**src/rtl/addsub_serial.sv**
```systemverilog
// Digit-serial two's-complement adder/subtractor: WIDTH-bit operands are summed
// CHUNK bits per clock, LSB chunk first, behind valid/ready handshakes.
module addsub_serial #(
  parameter int WIDTH = 16,
  parameter int CHUNK = 4
) (
  input  logic             clk,
  input  logic             reset,
  input  logic             in_valid,
  output logic             in_ready,
  input  logic [WIDTH-1:0] av,
  input  logic [WIDTH-1:0] bv,
  input  logic             M,
  output logic             out_valid,
  input  logic             out_ready,
  output logic [WIDTH-1:0] resultsv,
  output logic             cout,
  output logic             ovf,
  output logic             zero,
  output logic             neg
);

  localparam int NCHUNK = WIDTH / CHUNK;
  localparam int CW     = (NCHUNK > 1) ? $clog2(NCHUNK) : 1;
  localparam int BW     = (WIDTH > 1) ? $clog2(WIDTH) : 1;
  localparam logic [CW-1:0] LAST = CW'(NCHUNK - 1);

  localparam logic [1:0] IDLE = 2'd0;
  localparam logic [1:0] RUN  = 2'd1;
  localparam logic [1:0] DONE = 2'd2;

  if ((WIDTH % CHUNK) != 0) begin : g_bad_chunk
    $error("addsub_serial: WIDTH must be a multiple of CHUNK");
  end

  logic [1:0]       state_r;
  logic [CW-1:0]    count_r;
  logic             carry_r;
  logic [WIDTH-1:0] a_r;
  logic [WIDTH-1:0] b_r;
  logic [WIDTH-1:0] result_r;
  logic             cout_r;
  logic             ovf_r;
  logic             zero_r;
  logic             neg_r;

  logic [BW-1:0]    base_s;
  logic [CHUNK-1:0] a_chunk_s;
  logic [CHUNK-1:0] b_chunk_s;
  logic [CHUNK:0]   sum_s;
  logic [WIDTH-1:0] res_next_s;

  // One chunk of the ripple: the result word with the current chunk filled in
  always_comb begin
    base_s     = BW'(count_r * CHUNK);
    a_chunk_s  = a_r[base_s +: CHUNK];
    b_chunk_s  = b_r[base_s +: CHUNK];
    sum_s      = {1'b0, a_chunk_s} + {1'b0, b_chunk_s} + {{CHUNK{1'b0}}, carry_r};
    res_next_s = result_r;
    res_next_s[base_s +: CHUNK] = sum_s[CHUNK-1:0];
  end

  // Handshake FSM, operand capture, chunk accumulation and final flag latch
  always_ff @(posedge clk or posedge reset) begin
    if (reset) begin
      state_r  <= IDLE;
      count_r  <= {CW{1'b0}};
      carry_r  <= 1'b0;
      a_r      <= {WIDTH{1'b0}};
      b_r      <= {WIDTH{1'b0}};
      result_r <= {WIDTH{1'b0}};
      cout_r   <= 1'b0;
      ovf_r    <= 1'b0;
      zero_r   <= 1'b0;
      neg_r    <= 1'b0;
    end else begin
      case (state_r)
        IDLE: begin
          if (in_valid) begin
            // Subtraction is A + ~B + 1; the +1 rides in as the first carry
            a_r     <= av;
            b_r     <= bv ^ {WIDTH{M}};
            carry_r <= M;
            count_r <= {CW{1'b0}};
            state_r <= RUN;
          end
        end
        RUN: begin
          result_r <= res_next_s;
          carry_r  <= sum_s[CHUNK];
          if (count_r == LAST) begin
            cout_r  <= sum_s[CHUNK];
            ovf_r   <= (a_r[WIDTH-1] == b_r[WIDTH-1]) && (res_next_s[WIDTH-1] != a_r[WIDTH-1]);
            zero_r  <= (res_next_s == {WIDTH{1'b0}});
            neg_r   <= res_next_s[WIDTH-1];
            state_r <= DONE;
          end else begin
            count_r <= count_r + CW'(1);
          end
        end
        DONE: begin
          if (out_ready) begin
            state_r <= IDLE;
          end
        end
        default: begin
          state_r <= IDLE;
        end
      endcase
    end
  end

  assign in_ready  = (state_r == IDLE);
  assign out_valid = (state_r == DONE);
  assign resultsv  = result_r;
  assign cout      = cout_r;
  assign ovf       = ovf_r;
  assign zero      = zero_r;
  assign neg       = neg_r;

endmodule

```
**config.mk**
```make
export PLATFORM = asap7
export DESIGN_NAME = addsub_serial
export DESIGN_NICKNAME = d
export VERILOG_FILES = /design/src/rtl/addsub_serial.sv
export SDC_FILE = /design/constraint.sdc
export NUM_CORES = 1
export LEC_CHECK = 0
export BUFFER_PORTS_ARGS = -buffer_cell BUFx4_ASAP7_75t_R
export CAP_MARGIN = 5
export CORE_MARGIN = 1
export CORE_UTILIZATION = 55
export CORNER = TC
export CTS_CLUSTER_SIZE = 12
export DETAILED_ROUTE_END_ITERATION = 8
export PLACE_DENSITY = 0.79
export SLEW_MARGIN = 20
export SYNTH_ARGS = -nofsm -noshare
export SYNTH_HDL_FRONTEND = slang
export SYNTH_SLANG_ARGS = --single-unit
```
**constraint.sdc**
```tcl
# times in ps, capacitances in fF
create_clock -name clk -period 1100 [get_ports clk]
set_input_delay 220 -clock clk [delete_from_list [all_inputs] [get_ports clk]]
set_output_delay 220 -clock clk [all_outputs]
set_load 2 [all_outputs]
```
==> impl_metrics.json, run 1 <==
{
  "endpoint_kind": "register",
  "startpoint": "count_r[0]",
  "finalWeightedCongestion": 0.565,
  "path_class": "reg -> reg",
  "cts_sinks": 57,
  "rsz0062_at_grt": "no",
  "synth_cell_types": 33,
  "cts_setup_buffers": 0,
  "max_stage_delay_ps": 116,
  "hp-class": "reg -> reg",
  "m3_usage": 0.180,
  "worst_pin_slew_ps": 186,
  "ctsLongestPathBuffers": 2,
  "area_delta_synth_final_pct": 22.3,
  "dr.first_iter.drc_count": 93,
  "grt.overflow.total": 0,
  "cts_tree": "done",
  "chipHeight_um": 11.3,
  "status": "finished clean",
  "portBuffers": 58,
  "crit_chain": "INVx2, OA211x2, AO21x1, FAx1, AO21x1, OAI21x1, MAJx2, FAx1, AND3x1, AND4x1, AND5x1, AND4x1, AO22x2",
  "nFillCells": 445,
  "syn-cell-area_sq_um": 47.5,
  "ir_drop_uv": 2720,
  "cts_buffers": 9,
  "setup_tns_ps": 0,
  "ant_nets": 0,
  "syn_area_per_cell_sq_um": 0.144,
  "slowest_stage": "FAx1",
  "ys_warn_count": 1,
  "fin_skew_ps": 5.44,
  "drive_gt1_frac": 0.398,
  "required_ps": 1143,
  "core_sq_um": 84.8,
  "num_vias": 3184,
  "power_density_nw_per_um2": 7740,
  "maxCapViolations": 0,
  "synth_seq_cells": 57,
  "antennaDiodeCount": 0,
  "grt_use_total": 0.0884,
  "timing_hold_violations_final": 0,
  "ys_seq_area_frac": 0.455,
  "report.final.slew_viol_count": 0,
  "nets": 476,
  "rows": 34,
  "final_cells": 508,
  "hold_start": "neg",
  "cts_resized": 0,
  "relSlewSlack": 0.419,
  "dpl.cell_count": 491,
  "die_w_um": 11.3,
  "cp.arrival_ps": 701,
  "wl_m2_um": 291,
  "grt_max_degree": 58,
  "drc_errors": 0,
  "ioPinCount": 59,
  "grtUsagem4": 0.0294,
  "m2_usage": 0.190,
  "fmaxAchievable_ghz": 1.52,
  "synthCells": 329,
  "wl_m3_um": 447,
  "clk_latency_ps": 61,
  "routed_via_density": 6.27,
  "first_global_vias": 3077,
  "cts_htree_levels": 3,
  "period_share": 0.598,
  "holdWs_ps": 57.4,
  "first_pass_iters": 3,
  "r2r-start": "count_r[0]",
  "top_usage_layer": "M2",
  "grt_first_pass_wirelength_um": 1420,
  "wl_m4_um": 83,
  "critPathLaunchType": "register",
  "p_leak_nw": 39.7,
  "die-area_sq_um": 128,
  "start_util": 0.561,
  "cp_max_fo": 18,
  "clkTransAtPathRegs_ps": 29,
  "routed_wl_um": 858,
  "wire_per_inst_um": 1.69,
  "r2r_slack_ps": 442,
  "cts_root_buf": "BUFx2",
  "finalCriticalPeriod_ps": 658,
  "hold_buffers": 0,
  "setup_viol": 0,
  "dp_hpwl_um": 641
}
==> stage by stage <==
stage,power (W),cell area [sq um],util,setup slack [ps]
after floorplan,0.000367,50.0,-,498
after global placement,0.000401,55.9,0.660,472
after detailed placement,0.000405,55.9,0.660,453
after CTS,0.000449,57.6,0.679,446
after global routing,0.000467,58.1,0.686,424
final,0.000450,58.1,0.686,442
==> synthesized netlist by cell type (all sizes together) <==
cell / instances / area share
AND2: 9 / 0.017
AND3: 6 / 0.011
AND4: 2 / 0.0043
AND5: 1 / 0.0025
AO21: 32 / 0.060
AO22: 3 / 0.0086
AO32: 5 / 0.012
AOI21: 3 / 0.0074
BUF: 22 / 0.045
DFFASRHQN: 57 / 0.45
FA: 3 / 0.013
INV: 40 / 0.038
MAJ: 1 / 0.0028
NAND2: 46 / 0.085
NOR2: 8 / 0.017
OA21: 45 / 0.097
OA211: 11 / 0.027
OAI21: 7 / 0.017
OAI22: 1 / 0.0031
OR2: 5 / 0.0092
OR3: 2 / 0.0037
TIEHI: 1 / 0.00092
XNOR2: 2 / 0.0074
XOR2: 17 / 0.057
==> flip-flops by register name, summed over array words and instances, names as in the netlist <==
name,flops
carry_r,1
ovf,1
a_r,16
resultsv,16
count_r,2
neg,1
state_r,2
zero,1
cout,1
b_r,16
==> report_power, final <==
part	leakage [nW]	switching [W]	total, W	internal (W)
Combinational	27.2	0.000138	0.000270	0.000132
Sequential	10.6	0.0000274	0.000135	0.000107
Clock	1.95	0.0000211	0.0000455	0.0000243
Total	39.7	0.000187	0.000450	0.000264
==> layer usage <==
layer  part of all wire  vias up
M4                0.097       40
M5                0.042        0
M1                    -     1221
M2                 0.34     1734
M6                    0        0
M3                 0.52      189
M7                    0        -
==> cell usage in the layout (no fill, tap or decap), drive strengths merged <==
| cell | netlist | layout |
|---|---|---|
| AND2 | 9 | 9 |
| AND3 | 6 | 6 |
| AND4 | 2 | 2 |
| AND5 | 1 | 1 |
| AO21 | 32 | 32 |
| AO22 | 3 | 3 |
| AO32 | 5 | 5 |
| AOI21 | 3 | 3 |
| BUF | 22 | 76 |
| DFFASRHQN | 57 | 57 |
| FA | 3 | 3 |
| INV | 40 | 41 |
| MAJ | 1 | 1 |
| NAND2 | 46 | 46 |
| NOR2 | 8 | 8 |
| OA21 | 45 | 45 |
| OA211 | 11 | 11 |
| OAI21 | 7 | 7 |
| OAI22 | 1 | 1 |
| OR2 | 5 | 5 |
| OR3 | 2 | 2 |
| TIEHI | 1 | 57 |
| XNOR2 | 2 | 2 |
| XOR2 | 17 | 17 |
==> kinds of logic (layout without fill, tap and decap cells) <==
group	Yosys count	after routing	share of synthesized area
AOI/OAI and AO/OA	107	107	0.232
xor gates and xnor gates	19	19	0.0647
adders and majority gates	4	4	0.0156
buffers and inverters	62	117	0.0831
DFF	57	57	0.455
other	1	57	0.000920
and+or+nand+nor	79	79	0.149
==> final cells by class <==
type                    instances  area (sq um)  share of cell area
clock buffers                  14          1.56              0.0268
clock inverters                 1        0.0729             0.00125
inverters                      40          1.84              0.0316
multi-input cells             209          21.9               0.377
flip-flops and latches         57          21.6               0.372
well taps                      68          1.98              0.0341
tie cells                      57          2.49              0.0429
repair buffers                 62          6.65               0.114
==> final timing paths <==
path                               end  cells past startpoint
min                                neg                      1
max                               zero                     13
min reg2reg                        neg                      1
max reg2reg                       zero                     13
min in group asynchronous  resultsv[2]                      2
max in group asynchronous      b_r[12]                      4
==> worst max-delay path, delay by kind of cell, from the launching register on <==
kind,cells,cell delay [ps]
flip-flops,1,116
AND/OR/NAND/NOR,4,146
buffers and inverters,1,43
AO/OA/AOI/OAI,5,144
adder cells (fa/ha/maj),3,187
Note: power is estimated with default switching activity, not from simulation.
==> run 2, diff against run 1 <==
ABC_AREA = 1   (was not set)
CORE_UTILIZATION = 52   (was 55)
PLACE_DENSITY = 0.78   (was 0.79)
clock period = 580 ps   (was 1100 ps; I/O delays follow)
==> run 2 against run 1 <==
Maximum frequency increased by 25%. Global-route usage is 0.44 points lower. Hold slack improved by 10 ps. Largest cell class unchanged. Cell count grew 11%. Register-to-register slack got worse by 390 ps. Sequential share of layout area decreased by 2.3 points. Area after synthesis grew 6.4%. Critical endpoint unchanged.
==> impl_metrics.json, run 2 <==
{
  "status": "finished clean",
  "start_util": 0.529,
  "ff_latch_area_sq_um": 21.6,
  "rsz0062_at_grt": "no",
  "area_delta_synth_final_pct": 22.6,
  "ant_nets": 0,
  "first_global_vias": 3254,
  "portBuffers": 58,
  "synth_top_cell_by_area": "DFFASRHQNx1",
  "cts_tree": "done",
  "endpoint_kind": "register",
  "startpoint": "count_r[0]",
  "p_clk_frac": 0.094,
  "hold_buffers": 0,
  "cts_root_buf": "BUFx2",
  "first_pass_iters": 4,
  "required_ps": 625,
  "routed_via_density": 6.06,
  "wl_m4_um": 91,
  "relSlewSlack": 0.573,
  "cts_resized": 0,
  "slowest_stage": "DFFASRHQNx1",
  "core_sq_um": 95.5,
  "worst_pin_slew_ps": 137,
  "report.final.slew_viol_count": 0,
  "dr.first_iter.drc_count": 102,
  "synthFlopType": "DFFASRHQNx1",
  "syn_area_per_cell_sq_um": 0.137,
  "drive_gt1_frac": 0.265,
  "cp-endpoint": "zero",
  "rows": 36,
  "grt_use_total": 0.0841,
  "fin_skew_ps": 6.59,
  "path_class": "reg -> reg",
  "final_common_cell": "NOR2x1",
  "die_w_um": 11.9,
  "grt_max_degree": 58,
  "wl_m2_um": 328,
  "r2r-end": "zero",
  "synthCells": 368,
  "cp_max_fo": 7,
  "p_switching_w": 0.000417,
  "chipHeight_um": 11.9,
  "syn-cell-area_sq_um": 50.6,
  "period_share": 0.909,
  "pwr-share-seq": 0.276,
  "maxCapViolations": 0,
  "synth_most_common_cell": "NOR2x1",
  "setup_viol": 0,
  "nFillCells": 502,
  "cts_setup_buffers": 0,
  "cts_htree_levels": 3,
  "synthTopCellsByArea": "DFFASRHQNx1 (43%), NOR2x1 (11%), AO21x1 (10%)",
  "hp-class": "in -> async",
  "comb_power_share": 0.630,
  "multiInputGateArea_sq_um": 24.3,
  "power_density_nw_per_um2": 14400,
  "final_cells": 562,
  "reg2reg_depth": 17,
  "ctsLongestPathBuffers": 2,
  "critPathLaunchType": "register",
  "synth_top_area_share": 0.427,
  "synth_seq_cells": 57,
  "synthArstFlopShare": 1.00,
  "r2r_slack_ps": 53,
  "final_util": 0.649,
  "routed_wl_um": 909,
  "clkTransAtPathRegs_ps": 33,
  "finalCriticalPeriod_ps": 527,
  "nets": 525,
  "p_int_w": 0.000476,
  "swShare": 0.467,
  "drc_errors": 0,
  "crit_chain": "INVx4, NOR2x2, INVx3, OAI22x1, AO221x1, FAx1, AOI21x1, AO21x2, FAx1, BUFx3, INVx1, OR4x1, NOR3x1, NAND2x1, AOI21x1, NAND2x1, OAI21x1",
  "clk_latency_ps": 63,
  "antennaDiodeCount": 0,
  "fmaxAchievable_ghz": 1.90,
  "finalWeightedCongestion": 0.540,
  "p_leak_nw": 40.7,
  "dp_hpwl_um": 704,
  "synth_cell_types": 34,
  "timing_hold_violations_final": 0,
  "wl_m3_um": 460,
  "grt_first_pass_wirelength_um": 1500,
  "cts_sinks": 57,
  "ir_drop_uv": 5120,
  "final_cell_mix": "NOR2x1 (65), AO21x1 (60), BUFx4 (58), DFFASRHQNx1 (57), TIEHIx1 (57)",
  "wire_per_inst_um": 1.62,
  "dpl.cell_count": 544,
  "r2r-start": "count_r[0]",
  "ys_seq_area_frac": 0.427,
  "synthTopCellsByCount": "NOR2x1 (65), AO21x1 (60), DFFASRHQNx1 (57)",
  "ys_warn_count": 1,
  "ioPinCount": 59,
  "cts_buffers": 9,
  "max_stage_delay_ps": 88,
  "num_vias": 3404,
  "top_layer": "M5",
  "cp.arrival_ps": 572,
  "grt.overflow.total": 0,
  "die-area_sq_um": 141
}
-- run 2: changes by cell type in the layout (fill, tap and decap cells not counted), sizes merged, moves of 5 or more --
cell | previous run | this run
NOR2 | 8 | 72
OAI21 | 7 | 12
OR2 | 5 | 0
AOI21 | 3 | 13
OA21 | 45 | 6
OA211 | 11 | 2
BUF | 76 | 81
AO21 | 32 | 61
INV | 41 | 59
NAND2 | 46 | 24
-- run 2: how the worst min path moves through the flow --
stage                     depth (start not counted)       to   from  slack (ps)
after floorplan                                   2     zero   zero          67
after global placement                            2     cout   cout          72
after detailed placement                          2     cout   cout          71
after CTS                                         2     cout   cout          69
after global routing                              2   b_r[9]  reset          61
final                                             2  a_r[15]  reset          67
-- run 2: cell families after synthesis --
family / after synthesis / share of synthesized area
xor+xnor: 16 / 0.0507
other cells: 1 / 0.000865
compound gates: 105 / 0.211
buf+inv: 74 / 0.0903
simple gates: 112 / 0.207
flops: 57 / 0.427
fa+ha+maj: 3 / 0.0121
-- run 2: through the flow --
step                      cell area [sq um]  worst slack [ps]  total power (W)  setup TNS [ps]  hold WS, ps
final                                  62.0              52.7         0.000894               0         67.3
after global routing                   62.0              32.1         0.000931               0         61.5
after CTS                              61.4              51.5         0.000897               0         69.4
after detailed placement               59.8              54.5         0.000815               0         70.6
after global placement                 59.8              62.2         0.000809               0         71.5
after floorplan                        53.0            -0.685         0.000727          -0.685         66.7
-- run 2: layout make-up --
type / instances / share of cell area
inverters: 56 / 0.0421
clock buffers: 13 / 0.0212
tie cells: 57 / 0.0402
clock inverters: 3 / 0.00400
well taps: 72 / 0.0339
repair buffers: 68 / 0.117
multi-input cells: 236 / 0.393
flip-flops and latches: 57 / 0.349
-- run 2: critical path, delay by kind of cell, from the launching register on --
family,cells,cell delay [ps]
AOI/OAI and AO/OA,6,127
adders and majority gates,2,88
buffers and inverters,4,96
DFF,1,88
and+or+nand+nor,5,108
-- run 2: power by group through the flow --
stage	sequential (W)	combinational (W)	clock [W]
floorplan	0.000242	0.000485	0
global placement	0.000250	0.000558	0
detailed placement	0.000250	0.000565	0
CTS	0.000246	0.000565	0.0000851
global route	0.000250	0.000593	0.0000885
finish	0.000246	0.000563	0.0000841
-- run 2: routing by layer --
metal / GRT usage / vias up
M1: - / 1338
M2: 0.188 / 1819
M3: 0.169 / 210
M4: 0.0320 / 37
M5: 0.0250 / 0
M6: 0 / 0
M7: 0 / -
==> run 3, diff against run 2 <==
CORE_UTILIZATION = 55   (was 52)
PLACE_DENSITY = 0.79   (was 0.78)
clock period = 590 ps   (was 580 ps; I/O delays follow)
==> run 3 against run 2 <==
Utilization is 3.8 points higher. Register-to-register slack got worse by 8 ps. Global-route usage grew 0.37 points. Via count increased by 0.59%.
==> impl_metrics.json, run 3 (synthesis results as in run 2) <==
{
  "status": "finished clean",
  "core_sq_um": 90.3,
  "drc_errors": 0,
  "grt_max_degree": 58,
  "hold_start": "cout",
  "reg2reg_depth": 15,
  "rows": 35,
  "relSlewSlack": 0.464,
  "cts_setup_buffers": 0,
  "clkTransAtPathRegs_ps": 30,
  "cts_buffers": 9,
  "first_pass_iters": 4,
  "pre_cts_ws_ps": 49.8,
  "setup_viol": 0,
  "wire_per_inst_um": 1.63,
  "final_common_cell": "NOR2x1",
  "period_share": 0.925,
  "required_ps": 633,
  "ctsLongestPathBuffers": 2,
  "grt.overflow.total": 0,
  "r2r-start": "count_r[0]",
  "die_w_um": 11.6,
  "cp_max_fo": 14,
  "final_cells": 560,
  "maxCapViolations": 0,
  "hp-class": "reg -> reg",
  "rsz0062_at_grt": "no",
  "critPathLaunchType": "register",
  "cts_tree": "done",
  "first_global_vias": 3292,
  "r2r_slack_ps": 44,
  "ant_nets": 0,
  "hold_buffers": 0,
  "final_cell_mix": "NOR2x1 (65), AO21x1 (60), BUFx4 (58), DFFASRHQNx1 (57), TIEHIx1 (57)",
  "cp.arrival_ps": 589,
  "chipHeight_um": 11.6,
  "antennaDiodeCount": 0,
  "startpoint": "count_r[0]",
  "timing_hold_violations_final": 0,
  "r2r-end": "zero",
  "hold_end": "cout",
  "drive_gt1_frac": 0.265,
  "holdPathStages": 2,
  "cts_htree_levels": 3,
  "report.final.slew_viol_count": 0,
  "finalWeightedCongestion": 0.553,
  "nets": 525,
  "cts_root_buf": "BUFx2",
  "dpl.cell_count": 542,
  "num_vias": 3424,
  "die-area_sq_um": 134,
  "clk_latency_ps": 61,
  "worst_pin_slew_ps": 172,
  "path_class": "reg -> reg",
  "finalCriticalPeriod_ps": 546,
  "start_util": 0.560,
  "grt_first_pass_wirelength_um": 1530,
  "routed_via_density": 6.11,
  "cts_resized": 0,
  "grt_use_total": 0.0878,
  "area_delta_synth_final_pct": 22.8,
  "holdWs_ps": 69.8,
  "dr.first_iter.drc_count": 102,
  "setup_tns_ps": 0,
  "ioPinCount": 59,
  "dp_hpwl_um": 702,
  "fmaxAchievable_ghz": 1.83,
  "fin_ws_ps": 44.3,
  "portBuffers": 58,
  "routed_wl_um": 915,
  "fin_skew_ps": 5.68,
  "cts_sinks": 57,
  "endpoint_kind": "register"
}
-- run 3: worst max-delay path by stage --
stage,endpoint,cells past startpoint
after global placement,zero,15
after global routing,zero,15
after CTS,zero,15
after floorplan,zero,16
final,zero,15
after detailed placement,zero,15
-- run 3: critical path, cell delays in order (launching register included) --
cell and delay, ps:
DFFASRHQNx1 89, BUFx3 48, AND2x2 48, AO221x1 44
FAx1 54, AOI21x1 22, AO21x2 30, FAx1 36
BUFx3 31, INVx1 13, OR4x1 40, NOR3x1 17
NAND2x1 12, AOI21x1 14, NAND2x1 12, OAI21x1 13
-- run 3: layout make-up --
cell class	instances	area (sq um)
well taps	70	2.04
multi-input cells	236	24.3
repair buffers	68	7.20
tie cells	57	2.49
flip-flops and latches	57	21.6
inverters	56	2.61
fillers	505	28.3
clock buffers	16	1.76
-- run 3: per-layer routing --
layer  share of wire  wire [um]  track usage  up-vias
M7                 0          0            0        -
M6                 0          0            0        0
M5             0.040         37       0.0314        0
M4              0.10         94       0.0330       41
M3              0.51        468        0.177      201
M2              0.34        314        0.191     1844
M1                 -          -            -     1338
-- run 3: per-stage QoR --
step,util,area (sq um)
finish,0.687,62.1
global route,0.687,62.1
CTS,0.681,61.5
detailed placement,0.662,59.8
global placement,0.662,59.8
floorplan,-,53.0
Power of run 3 is not shown: default switching activity piles up to over one toggle a cycle in this logic, so the estimate is an artifact.
